<file path="config.mk">
export PLATFORM = asap7
export DESIGN_NAME = uart_tx_arbiter
export DESIGN_NICKNAME = d
export VERILOG_FILES = /design/src/rtl/uart_tx_arbiter.sv
export SDC_FILE = /design/constraint.sdc
export NUM_CORES = 1
export LEC_CHECK = 0
export BUFFER_PORTS_ARGS = -buffer_cell BUFx2_ASAP7_75t_R
export CORE_MARGIN = 1.2
export CORE_UTILIZATION = 42
export CORNER = WC
export DETAILED_ROUTE_END_ITERATION = 8
export GPL_TIMING_DRIVEN = 0
export HOLD_SLACK_MARGIN = 15.0
export PLACE_DENSITY = 0.74
export SLEW_MARGIN = 30
export SYNTH_ARGS = -nofsm -noshare
export SYNTH_HDL_FRONTEND = slang
export SYNTH_SLANG_ARGS = --single-unit
</file>
<file path="constraint.sdc">
# times in ps, capacitances in fF
create_clock -name clk_i -period 590 [get_ports clk_i]
set_clock_uncertainty 20 [all_clocks]
set_input_delay 177 -clock clk_i [delete_from_list [all_inputs] [get_ports clk_i]]
set_output_delay 177 -clock clk_i [all_outputs]
set_load 1 [all_outputs]
</file>
<file path="src/rtl/uart_tx_arbiter.sv">
// ============================================================================
// Module      : uart_tx_arbiter
// Description : Round-robin arbiter and sequencer that shares one uart_tx
//               serializer between two byte-stream requesters, with lock,
//               start timeout and per-requester sent-byte counters.
// Revision    : 1.0 - initial release
// ============================================================================
`default_nettype none

module uart_tx_arbiter #(
    parameter int START_TIMEOUT = 8,
    parameter int CNT_W         = 16
) (
    input  logic             clk_i,
    input  logic             rst_i,
    input  logic [1:0]       req_valid_i,
    input  logic [7:0]       req_data0_i,
    input  logic [7:0]       req_data1_i,
    input  logic [1:0]       req_lock_i,
    output logic [1:0]       req_ready_o,
    output logic [7:0]       tx_data_o,
    output logic             tx_valid_o,
    input  logic             busy_i,
    output logic             active_o,
    output logic             owner_o,
    output logic             done_o,
    output logic             timeout_o,
    output logic [CNT_W-1:0] sent_cnt0_o,
    output logic [CNT_W-1:0] sent_cnt1_o
);

    localparam int c_TO_LIM = (START_TIMEOUT < 1) ? 1 : START_TIMEOUT;
    localparam int c_TO_W   = (c_TO_LIM < 2) ? 1 : $clog2(c_TO_LIM + 1);
    localparam logic [c_TO_W-1:0] c_TO_LAST = c_TO_W'(c_TO_LIM - 1);

    typedef enum logic [1:0] {
        S_IDLE      = 2'd0,
        S_START     = 2'd1,
        S_WAIT_BUSY = 2'd2,
        S_WAIT_DONE = 2'd3
    } state_t;

    state_t            r_state;
    state_t            w_state_nxt;
    logic              r_prio;
    logic              r_owner;
    logic [7:0]        r_tx_data;
    logic              r_done;
    logic              r_timeout;
    logic [c_TO_W-1:0] r_to_cnt;
    logic [CNT_W-1:0]  r_cnt0;
    logic [CNT_W-1:0]  r_cnt1;

    logic [1:0]        w_eligible;
    logic              w_grant_vld;
    logic              w_grant_idx;
    logic              w_accept;
    logic              w_finish;
    logic              w_abandon;
    logic              w_tx_valid;
    logic              w_to_clr;
    logic              w_to_inc;

    // A held lock narrows eligibility to the previous owner only.
    always_comb begin
        w_eligible  = req_valid_i;
        if (req_lock_i[r_owner]) begin
            w_eligible = req_valid_i & (r_owner ? 2'b10 : 2'b01);
        end
        w_grant_vld = |w_eligible;
        w_grant_idx = (w_eligible == 2'b11) ? r_prio : w_eligible[1];
    end

    always_ff @(posedge clk_i) begin
        if (rst_i) begin
            r_state <= S_IDLE;
        end else begin
            r_state <= w_state_nxt;
        end
    end

    always_comb begin
        w_state_nxt = r_state;
        w_accept    = 1'b0;
        w_finish    = 1'b0;
        w_abandon   = 1'b0;
        w_tx_valid  = 1'b0;
        w_to_clr    = 1'b0;
        w_to_inc    = 1'b0;
        case (r_state)
            S_IDLE: begin
                if (w_grant_vld) begin
                    w_accept    = 1'b1;
                    w_state_nxt = S_START;
                end
            end
            S_START: begin
                w_tx_valid  = 1'b1;
                w_to_clr    = 1'b1;
                w_state_nxt = S_WAIT_BUSY;
            end
            S_WAIT_BUSY: begin
                // Busy seen on the final allowed cycle still counts as a start.
                if (busy_i) begin
                    w_state_nxt = S_WAIT_DONE;
                end else if (r_to_cnt == c_TO_LAST) begin
                    w_abandon   = 1'b1;
                    w_state_nxt = S_IDLE;
                end else begin
                    w_to_inc = 1'b1;
                end
            end
            S_WAIT_DONE: begin
                if (!busy_i) begin
                    w_finish    = 1'b1;
                    w_state_nxt = S_IDLE;
                end
            end
            default: begin
                w_state_nxt = S_IDLE;
            end
        endcase
    end

    always_ff @(posedge clk_i) begin
        if (rst_i) begin
            r_prio    <= 1'b0;
            r_owner   <= 1'b0;
            r_tx_data <= 8'h00;
            r_done    <= 1'b0;
            r_timeout <= 1'b0;
            r_to_cnt  <= '0;
            r_cnt0    <= '0;
            r_cnt1    <= '0;
        end else begin
            r_done    <= w_finish;
            r_timeout <= w_abandon;
            if (w_accept) begin
                r_tx_data <= w_grant_idx ? req_data1_i : req_data0_i;
                r_owner   <= w_grant_idx;
            end
            if (w_to_clr) begin
                r_to_cnt <= '0;
            end else if (w_to_inc) begin
                r_to_cnt <= r_to_cnt + 1'b1;
            end
            // Lock is re-sampled at the end of every byte, abandoned or not.
            if (w_finish || w_abandon) begin
                r_prio <= req_lock_i[r_owner] ? r_owner : ~r_owner;
            end
            if (w_finish) begin
                if (r_owner) begin
                    r_cnt1 <= r_cnt1 + 1'b1;
                end else begin
                    r_cnt0 <= r_cnt0 + 1'b1;
                end
            end
        end
    end

    assign req_ready_o = (w_accept && !rst_i) ? (w_grant_idx ? 2'b10 : 2'b01) : 2'b00;
    assign tx_data_o   = r_tx_data;
    assign tx_valid_o  = w_tx_valid;
    assign active_o    = (r_state != S_IDLE);
    assign owner_o     = r_owner;
    assign done_o      = r_done;
    assign timeout_o   = r_timeout;
    assign sent_cnt0_o = r_cnt0;
    assign sent_cnt1_o = r_cnt1;

endmodule

`default_nettype wire
</file>
* After elaboration in Yosys (flattened, before gate mapping) *
Cells that the tools add are included.

cells by class
  $add $sub $neg = 3
  order comparisons = 1
  eq/ne operators = 8
  muxes and demuxes = 25
  bitwise gates (word level) = 2
  reductions and logical operators = 10

operator list
  cell                   number
  $add 16x1->16 const B  2
  $mux 2                 8
  $mux 1                 15
  $mux 8                 1
  $pmux 2 s4             1
  $eq 2x2->1 const B     3
  $add 4x1->4 const B    1
  $eq 4x3->1 const B     1
  $ne 2x2->1 const B     2
  $reduce_and 2->1       2
  $reduce_or 2->1        2
  $ne 3x3->1 const B     1
  $reduce_and 3->1       1
  $and 2x2->2            1
  $eq 2x1->1 const B     1
  $logic_not 2->1        1
  $lt 1x2->1 const B     1
  $reduce_bool 2->1      1
  $logic_and 1x1->1      1
  $logic_not 1->1        1
  $logic_or 1x1->1       1
  $not 1->1              1

storage, ports and cells
  flip-flop bits (word level) = 50
  input bits = 23
  output and inout port bits = 47
  word-level logic and storage cells = 58

* Depth between registers and ports, before layout *
Gate-level depths: netlist of run 1.

  word-level depth = 8
  mapped depth = 8
  depth with buffers taken out = 5

* Least setup slack after synthesis of run 1 *
Ideal clock, no wire load.

  path type = input-to-output
  start point = input port rst_i
  end point = output port req_ready_o[1]
  arrival time = 372.7 ps
  required time = 393.0 ps
  setup slack = 20.3 ps
  cell stages on the path = 5
  buffers on the path = 1
  path through = INVx1 -> OA211x2 -> OA21x2 -> AND3x1 -> BUFx2

between the ends
  longest elaborated chain between the ends = 3

ends and longest elaborated chain
  item                RTL line  text
  start: declaration  15        input logic rst_i,
  $logic_not 1->1     161       assign req_ready_o = (w_accept && !rst_i) ? (w_grant_idx ? 2'b10 : 2'b01) : 2'b00;
  $logic_and 1x1->1   161
  $mux 2              161
  end: declaration    20        output logic [1:0] req_ready_o,

Every way passes these cells.

* Worst setup path after layout of run 1 *
Same ends and word-level chain as after synthesis.

==> key figures, run 1 <==
Logic synthesis
  – Synth Instances: 278
  – Yosys reg bits: 50
  – Ys flop type: DFFHQNx1
  – Most frequent cell after synthesis: INVx1
  – Synthesized area: 34.4 µm²
  – Synth warn: 1
  – Most instantiated cells after synthesis: 53 x INVx1, 50 x DFFHQNx1, 26 x AND3x1
  – Yosys top cell by area: DFFHQNx1
  – Top cell type's share of synthesized area: 42.3%
  – Ranking of synthesized cells by area: DFFHQNx1 42%, INVx1 6.7%, AND3x1 6.6%, OR3x1 4.8%, OAI21x1 4.4%
  – Synth unique cells: 23
  – Async S/R FF share, synth: 0%
  – Seq/Total Area, Yosys: 42.3%
  – Avg Cell Area, Syn: 0.124 µm²
  – Mapped Nets: 301

Critical path
  – Max incr delay on CP: 61 ps
  – Reg2reg path depth: 8
  – Worst path slowest cell: OA211x2
  – Crit-path cells: BUFx2 -> INVx4 -> OA211x2 -> OA21x2 -> AND3x4 -> BUFx6f
  – Arr. time, crit path: 396 ps
  – WS Path Type: in2out
  – Startpoint types: input pin
  – Worst EP required: 393 ps
  – CP endpoint kind: primary output
  – RR Startpoint: owner_o
  – Crit path max fanout: 6
  – Worst path bufs/invs: 3
  – Reg-to-reg setup timing slack: 35 ps
  – R2R Path End: sent_cnt1_o[14]
  – Cell family with most CP delay: compound AO/OA/AOI/OAI gates

Hold path
  – Hold_sp: r_to_cnt[3]
  – Hold EP: timeout_o
  – Hold depth: 1
  – Worst hold path type: reg2reg

Drt
  – Drt pass-1 iters: 4
  – WL per Instance: 1.57 µm
  – Antenna-violating nets left: 0
  – Vias per cell: 6.07
  – Post-Route WL: 669 µm
  – Initial DRC count: 75
  – DRC: 0
  – Vias: 2579

Clock tree
  – Hold_buf cts: 0
  – CTS sink cnt: 50
  – Worst-skew pair later-pin latency: 86 ps
  – TritonCTS clock tree: done
  – Clock buffer depth: 2
  – H-tree depth: 2
  – CTS Buf Count: 5
  – Worst-path clk slew: 71 ps
  – Root Driver: BUFx2

GRT
  – Number of global-route vias before repair: 2511
  – Global-route usage over all layers: 6.15%
  – Largest net degree at the start of global routing: 17
  – First-pass GRT wire length: 1090 µm
  – Global route overflow: 0

Floorplanning
  – Die area: 131 µm²
  – Chip Width: 11.5 µm
  – Die height: 11.5 µm
  – Starting density of the core: 44.5%
  – Rows: 32
  – Core Area: 77.4 µm²
  – IO Count: 70

Cells and area
  – Final cell utilization of the core: 55.3%
  – ANT cells: 0
  – Area grow syn2layout: 24.3%
  – Share of layout cells above drive strength 1: 38.5%
  – Fin nets: 383
  – Fill cells: 431

Power
  – Peak VDD IR: 1.23 mV
  – LEAKAGE: 0.594 µW
  – PwrDens: 3480 nW/µm²
  – Tot Pwr: 149 µW

Place
  – Port bufs: 69
  – HPWL after DPL: 514 µm
  – Placer Congestion: 0.545
  – Place WS: -88.9 ps

STA
  – Slew of the pin with the lowest slew margin: 84.8 ps
  – Minimum clock period: 593 ps
  – Period utilization: 100%
  – Max_slew headroom: 73.5%
  – Fmax: 1690 MHz
  – RSZ-0062 raised after global routing: yes
  – Final Hold Fails: 0
  – Final setup violation count: 1
  – Pins Over Slew Limit: 0
  – Worst Slack Setup Final: -2.50 ps

Outcome
  – Failing checks: negative setup slack
  – Outcome: finished, violations left

Job
  – # Max-Cap Violations: 0
[cell families (layout without fill, tap and decap cells)]
| group | count (synthesis) | after routing | share of synthesized area, % |
|---|---|---|---|
| simple gates | 114 | 114 | 30.1 |
| compound gates | 36 | 36 | 12.4 |
| xor+xnor | 10 | 10 | 4.78 |
| buf+inv | 68 | 151 | 10.4 |
| flops | 50 | 50 | 42.3 |
[layout by cell type (no fill, tap or decap), types with 2 or more instances in the layout]
cell / Yosys / routed
AO21x1: 5 / 5
XNOR2x2: 7 / 7
BUFx2: 12 / 92
OA211x2: 5 / 5
AND2x2: 14 / 13
DFFHQNx1: 50 / 50
INVx1: 53 / 52
AND3x2: 2 / 2
NOR2x1: 11 / 11
OR5x1: 6 / 6
BUFx6f: 1 / 3
OAI21x1: 13 / 13
AND3x1: 26 / 25
AO221x1: 8 / 8
OR4x1: 13 / 13
NAND2x1: 16 / 16
XNOR2x1: 3 / 3
OR2x2: 7 / 7
OA21x2: 3 / 3
OR3x1: 19 / 19
[flip-flops by register name, summed over array words and instances (netlist names)]
| signal | flops |
|---|---|
| done_o | 1 |
| owner_o | 1 |
| r_prio | 1 |
| r_state | 2 |
| r_to_cnt | 4 |
| sent_cnt0_o | 16 |
| sent_cnt1_o | 16 |
| timeout_o | 1 |
| tx_data_o | 8 |
[worst max path at each step]
stage | startpoint | to | slack (ps) | depth (start not counted)
6_report | rst_i | req_ready_o[1] | -3 | 6
4_1_cts | r_state[1] | req_ready_o[1] | -10 | 6
5_1_grt | r_state[1] | req_ready_o[1] | -5 | 5
3_3_place_gp | rst_i | req_ready_o[1] | -89 | 7
3_5_place_dp | rst_i | req_ready_o[1] | -89 | 7
2_1_floorplan | rst_i | req_ready_o[1] | 20 | 5
[power by group]
part	internal [µW]	total (µW)	leakage [µW]	switching [µW]
clock	14.2	40.2	0.0121	26.0
combinational	11.8	23.5	0.454	11.2
sequential	83.2	85.1	0.128	1.82
total	109	149	0.594	39.0
[per-stage QoR]
stage	cells	setup TNS (ps)	instance area (µm²)	hold WS (ps)
floorplan	278	0	34.4	71.1
global placement	411	-247	41.3	74.7
detailed placement	411	-251	41.3	77.8
CTS	423	-10.2	42.7	75.6
global route	425	-5.07	42.8	78.4
finish	425	-2.50	42.8	75.6
[metal layers]
layer	wire (µm)	track usage (%)	part of all wire, %
M2	253	12.6	38
M3	313	11.9	47
M4	44	1.76	6.6
M5	58	3.83	8.7
M6	0	0	0
M7	0	0	0
[cell type report]
type / instances / area, µm² / area share [%]
sequential: 50 / 14.6 / 34.1
clock buffer: 6 / 0.569 / 1.33
buffer: 13 / 1.09 / 2.55
timing repair buffer: 77 / 5.69 / 13.3
clock inverter: 2 / 0.190 / 0.443
multi-input combinational: 160 / 16.5 / 38.5
tap: 64 / 1.87 / 4.36
inverter: 53 / 2.36 / 5.52
[repair_timing]
action,4_1_cts,5_1_grt
endpoints found under the setup margin,2,1
pin swaps,1,2
resized for setup,9,1
setup buffers,5,3
No activity file was read; power rests on OpenSTA's default activity.
==> run 2: changes to the inputs <==
- CORE_UTILIZATION: 42 -> 54
- PLACE_DENSITY: 0.74 -> 0.89
==> run 2 against run 1 <==
Effect of this change: the flow now finishes without violations; combinational power hardly changed; die area is 18% lower; design area is 0.41% lower; sequential power hardly changed; clock-buffer cell count stayed put; fmax is 2.0% higher; global-route usage is 1.0 points higher; final cell count is 1.4% lower; non-clock buffer count stayed put; setup slack better by 12 ps; power is 0.15% lower; critical path type unchanged; critical endpoint unchanged; largest cell class unchanged.
==> key figures, run 2 (same netlist as run 1, synthesis figures left out) <==
Outcome
  – Outcome: completed

STA
  – Final setup violation count: 0 (-1)
  – Final Hold Fails: 0 (unchanged)
  – Period utilization: 98.4% (-2.0 points)
  – Pins Over Slew Limit: 0 (unchanged)
  – Minimum clock period: 581 ps (-11.9 ps)
  – Worst Slack Setup Final: 9.39 ps (+11.9 ps)
  – RSZ-0062 raised after global routing: yes
  – Max_slew headroom: 73.2% (-0.34 points)
  – Slew of the pin with the lowest slew margin: 85.9 ps (+1.10 ps)
  – Fmax: 1720 MHz (+2.0%)

GRT
  – Global route overflow: 0 (unchanged)
  – Number of global-route vias before repair: 2486 (-1.0%)
  – Largest net degree at the start of global routing: 17 (unchanged)
  – Global-route usage over all layers: 7.19% (+1.0 points)
  – First-pass GRT wire length: 1060 µm (-3.2%)

Clock tree
  – Root Driver: BUFx2
  – CTS sink cnt: 50 (unchanged)
  – Hold_buf cts: 0 (unchanged)
  – Worst-path clk slew: 70 ps (about the same)
  – TritonCTS clock tree: done
  – H-tree depth: 2 (unchanged)
  – Worst-skew pair later-pin latency: 87 ps (about the same)
  – Clock buffer depth: 2 (unchanged)
  – CTS Buf Count: 5 (unchanged)

Floorplanning
  – IO Count: 70 (unchanged)
  – Chip Width: 10.4 µm (-9.3%)
  – Die height: 10.4 µm (-9.3%)
  – Rows: 29 (-9.4%)
  – Die area: 108 µm² (-18%)
  – Core Area: 62.2 µm² (-20%)
  – Starting density of the core: 55.4% (+11 points)

Drt
  – Drt pass-1 iters: 2 (-2)
  – Antenna-violating nets left: 0 (unchanged)
  – Vias: 2621 (+1.6%)
  – Vias per cell: 6.26 (+3.1%)
  – Post-Route WL: 646 µm (-3.4%)
  – WL per Instance: 1.54 µm (-2.1%)
  – DRC: 0 (unchanged)
  – Initial DRC count: 99 (+32%)

Critical path
  – Arr. time, crit path: 384 ps (-12 ps)
  – Crit path max fanout: 6 (unchanged)
  – Startpoint types: input pin
  – WS Path Type: in2out
  – Worst EP required: 393 ps (about the same)
  – CP endpoint kind: primary output

Power
  – LEAKAGE: 0.593 µW (-0.13%)
  – Peak VDD IR: 1.19 mV (-2.9%)
  – PwrDens: 3490 nW/µm² (+0.26%)

Cells and area
  – Commonest cells after routing, fill and taps aside: 91 x BUFx2, 52 x INVx1, 50 x DFFHQNx1, 25 x AND3x1, 19 x OR3x1
  – FF/Latch Area: 14.6 µm² (unchanged)
  – Fill cells: 329 (-24%)
  – Most common cell after layout, fill and taps aside: BUFx2
  – Area grow syn2layout: 23.8%
  – Multi-input gate area in the final layout: 16.5 µm² (unchanged)
  – Fin nets: 383 (unchanged)
  – Share of layout cells above drive strength 1: 38.8% (+0.28 points)
  – ANT cells: 0 (unchanged)
  – Post-route cell area: 42.6 µm² (-0.41%)

Place
  – HPWL after DPL: 485 µm (-5.6%)
  – Placed inst area: 41.2 µm² (-0.42%)
  – Port bufs: 69 (unchanged)
  – Placer Congestion: 0.532 (-2.5%)
  – Place WS: -87.9 ps (+1.01 ps)

Job
  – # Max-Cap Violations: 0 (unchanged)

Hold path
  – Worst hold path type: reg2reg
-- run 2: cell type report --
| type | count | share of cell area [%] |
|---|---|---|
| plain buffers | 13 | 2.56 |
| clock buffers | 6 | 1.33 |
| clock inverters | 2 | 0.445 |
| inverters | 53 | 5.51 |
| multi-input cells | 160 | 38.6 |
| flip-flops and latches | 50 | 34.2 |
| well taps | 58 | 3.97 |
| repair buffers | 77 | 13.4 |
-- run 2: where the power goes --
group	internal [µW]	switching (µW)
sequential	83.2	1.73
clock	14.2	26.0
combinational	11.7	11.2
total	109	38.9
-- run 2: layer usage --
metal,vias up,GRT usage [%],wire (µm)
M1,1073,-,-
M2,1341,15.6,257
M3,156,13.5,294
M4,51,2.11,46
M5,0,3.95,48
M6,0,0,0
M7,-,0,0
-- run 2: repair_timing --
| item | 4_1_cts | 5_1_grt |
|---|---|---|
| resized for setup | 5 | 5 |
| pin swaps | 0 | 3 |
| setup buffers | 5 | 3 |
| endpoints found under the setup margin | 2 | 1 |
-- run 2: path summary, 6_finish.rpt --
path / start / to / slack [ps] / depth (start not counted)
setup reg to reg: owner_o / sent_cnt1_o[14] / 31 / 8
setup / recovery: rst_i / req_ready_o[1] / 9 / 6
hold reg to reg: r_to_cnt[3] / timeout_o / 73 / 1
hold / removal: r_to_cnt[3] / timeout_o / 73 / 1
-- run 2: critical path: stages --
cell and delay, ps:
BUFx3 31, INVx3 14, OA211x2 60, OA21x2 31, AND3x4 43, BUFx6f 26
-- run 2: per-stage QoR --
step / util (%) / setup TNS (ps) / power (µW) / std cells / hold WS, ps
after global routing: 68.6 / -2.72 / 152 / 419 / 76.3
after floorplan: - / 0 / 103 / 278 / 71.1
after CTS: 68.2 / -13.3 / 149 / 417 / 73.5
after detailed placement: 66.2 / -236 / 110 / 405 / 75.4
after global placement: 66.2 / -212 / 110 / 405 / 74.2
final: 68.6 / 0 / 149 / 419 / 73.0
==> run 3: changes to the inputs <==
- CORE_MARGIN: 1.2 -> 1
==> run 3 against run 2 <==
Effect of this change: power decreased by 3.6%; worst hold slack improved by 2.6 ps; wire length stayed put; clock power decreased by 15%; final cell count is 0.48% higher; largest cell class unchanged; highest routed layer unchanged; critical path type is now reg2out; critical endpoint unchanged; register-to-register slack got worse by 9 ps.
==> key figures, run 3 (same netlist as run 1, synthesis figures left out) <==
Drt
  – WL per Instance: 1.53 µm (-0.48%)
  – Antenna-violating nets left: 0 (unchanged)
  – Drt pass-1 iters: 4 (+2)
  – Vias per cell: 6.25 (about the same)
  – M2 WL: 225 µm (-12%)
  – Vias: 2631 (+0.38%)
  – Wire length on M3: 310 µm (+5.4%)
  – DRC: 0 (unchanged)
  – Post-Route WL: 646 µm (unchanged)
  – DR WL M4: 60 µm (+30%)
  – Initial DRC count: 57 (-42%)

STA
  – Sum Neg Setup Slack: 0 ps (unchanged)
  – Slew of the pin with the lowest slew margin: 89.4 ps (+3.49 ps)
  – Fmax: 1720 MHz (about the same)
  – Pins Over Slew Limit: 0 (unchanged)
  – Final Hold Fails: 0 (unchanged)
  – Max_slew headroom: 72.1% (-1.1 points)
  – Period utilization: 98.5% (about the same)
  – Minimum clock period: 581 ps (+0.322 ps)
  – Final setup violation count: 0 (unchanged)

Cells and area
  – Final cell utilization of the core: 68.4% (-0.14 points)
  – Most common cell after layout, fill and taps aside: BUFx2
  – Share of layout cells above drive strength 1: 39.1% (+0.34 points)
  – Post-route insts no fill: 421 (+0.48%)
  – Commonest cells after routing, fill and taps aside: 95 x BUFx2, 52 x INVx1, 50 x DFFHQNx1, 25 x AND3x1, 19 x OR3x1
  – Fin nets: 385 (+0.52%)
  – ANT cells: 0 (unchanged)
  – Area grow syn2layout: 23.5%

GRT
  – Largest net degree at the start of global routing: 15 (-2)
  – Global route overflow: 0 (unchanged)
  – First-pass GRT wire length: 1030 µm (-2.6%)
  – Top Usage Layer GRT: M3
  – M3 Usage GRT: 15.8% (+2.3 points)
  – M2 Use GR: 15.2% (-0.42 points)
  – M4 Track Usage GR: 2.42% (+0.32 points)
  – Number of global-route vias before repair: 2583 (+3.9%)
  – Global-route usage over all layers: 7.82% (+0.63 points)

Clock tree
  – Root Driver: BUFx2
  – TritonCTS clock tree: done
  – Hold_buf cts: 0 (unchanged)
  – Worst-skew pair later-pin latency: 84 ps (-3 ps)
  – CTS sink cnt: 50 (unchanged)
  – H-tree depth: 2 (unchanged)
  – Worst-path clk slew: 63 ps (-7 ps)
  – CTS Buf Count: 5 (unchanged)
  – Clock buffer depth: 2 (unchanged)

Critical path
  – Startpoint types: register
  – Arr. time, crit path: 384 ps (about the same)
  – RR Startpoint: r_state[1]
  – Worst EP required: 393 ps (about the same)
  – Crit path max fanout: 3 (-3)
  – WS Path Type: reg2out
  – CP endpoint kind: primary output
  – Crit path from: r_state[1]

Floorplanning
  – Chip Width: 9.99 µm (-3.9%)
  – IO Count: 70 (unchanged)
  – Die height: 9.99 µm (-3.9%)
  – Die area: 99.7 µm² (-7.6%)
  – Core Area: 62.2 µm² (unchanged)
  – Starting density of the core: 55.4% (unchanged)
  – Rows: 29 (unchanged)

Job
  – # Max-Cap Violations: 0 (unchanged)

Power
  – Peak VDD IR: 0.998 mV (-16%)
  – LEAKAGE: 0.588 µW (-0.93%)
  – PwrDens: 3370 nW/µm² (-3.4%)

Place
  – Port bufs: 69 (unchanged)
  – Placed Cells incl. Taps: 405 (unchanged)
  – Placer Congestion: 0.540 (+1.7%)
  – HPWL after DPL: 483 µm (-0.43%)

Outcome
  – Outcome: completed

Hold path
  – Hold_sp: r_to_cnt[3]
  – Worst hold path type: reg2reg
## run 3: per-layer routing
metal	share of wire, %	vias to the layer above
M7	0	-
M6	0	0
M5	7.6	0
M4	9.3	50
M3	48	162
M2	35	1342
M1	-	1077
## run 3: cell type report
class	count	area, µm²
tap	58	1.69
fill	318	19.6
clock buffer	7	0.510
clock inverter	1	0.0729
inverter	53	2.35
multi-input combinational	160	16.5
timing repair buffer	79	5.79
buffer	13	1.09
sequential	50	14.6
## run 3: what timing repair did
action | in CTS | in global routing
resized for setup | 5 | 3
pin swaps | 0 | 1
endpoints found under the setup margin | 2 | 1
endpoints found under the hold margin | 0 | 0
setup buffers | 5 | 5
## run 3: through the flow
stage	hold slack, ps	worst slack, ps	cell area [µm²]	total power, µW
global route	79.7	-4.58	42.5	147
global placement	74.4	-85.5	41.2	110
finish	75.6	9.06	42.5	143
CTS	76.0	-10.1	42.2	143
floorplan	71.1	20.3	34.4	103
detailed placement	77.5	-88.5	41.2	110
## run 3: final timing paths
| kind | cells past startpoint | endpoint | slack (ps) |
|---|---|---|---|
| min reg2reg | 1 | timeout_o | 76 |
| min | 1 | timeout_o | 76 |
| max | 5 | req_ready_o[1] | 9 |
| max reg2reg | 8 | sent_cnt1_o[11] | 22 |
## run 3: worst max-delay path, cell delays in order (launching register included)
cell and delay (ps):
DFFHQNx1 95, AND2x2 42, OA211x2 60, OA21x2 31, AND3x4 42, BUFx2 30
## run 3: where the power goes
group	total [µW]	switching [µW]	internal, µW
sequential	85.0	1.73	83.1
clock	34.1	24.1	10.0
combinational	24.1	11.6	12.1
total	143	37.4	105
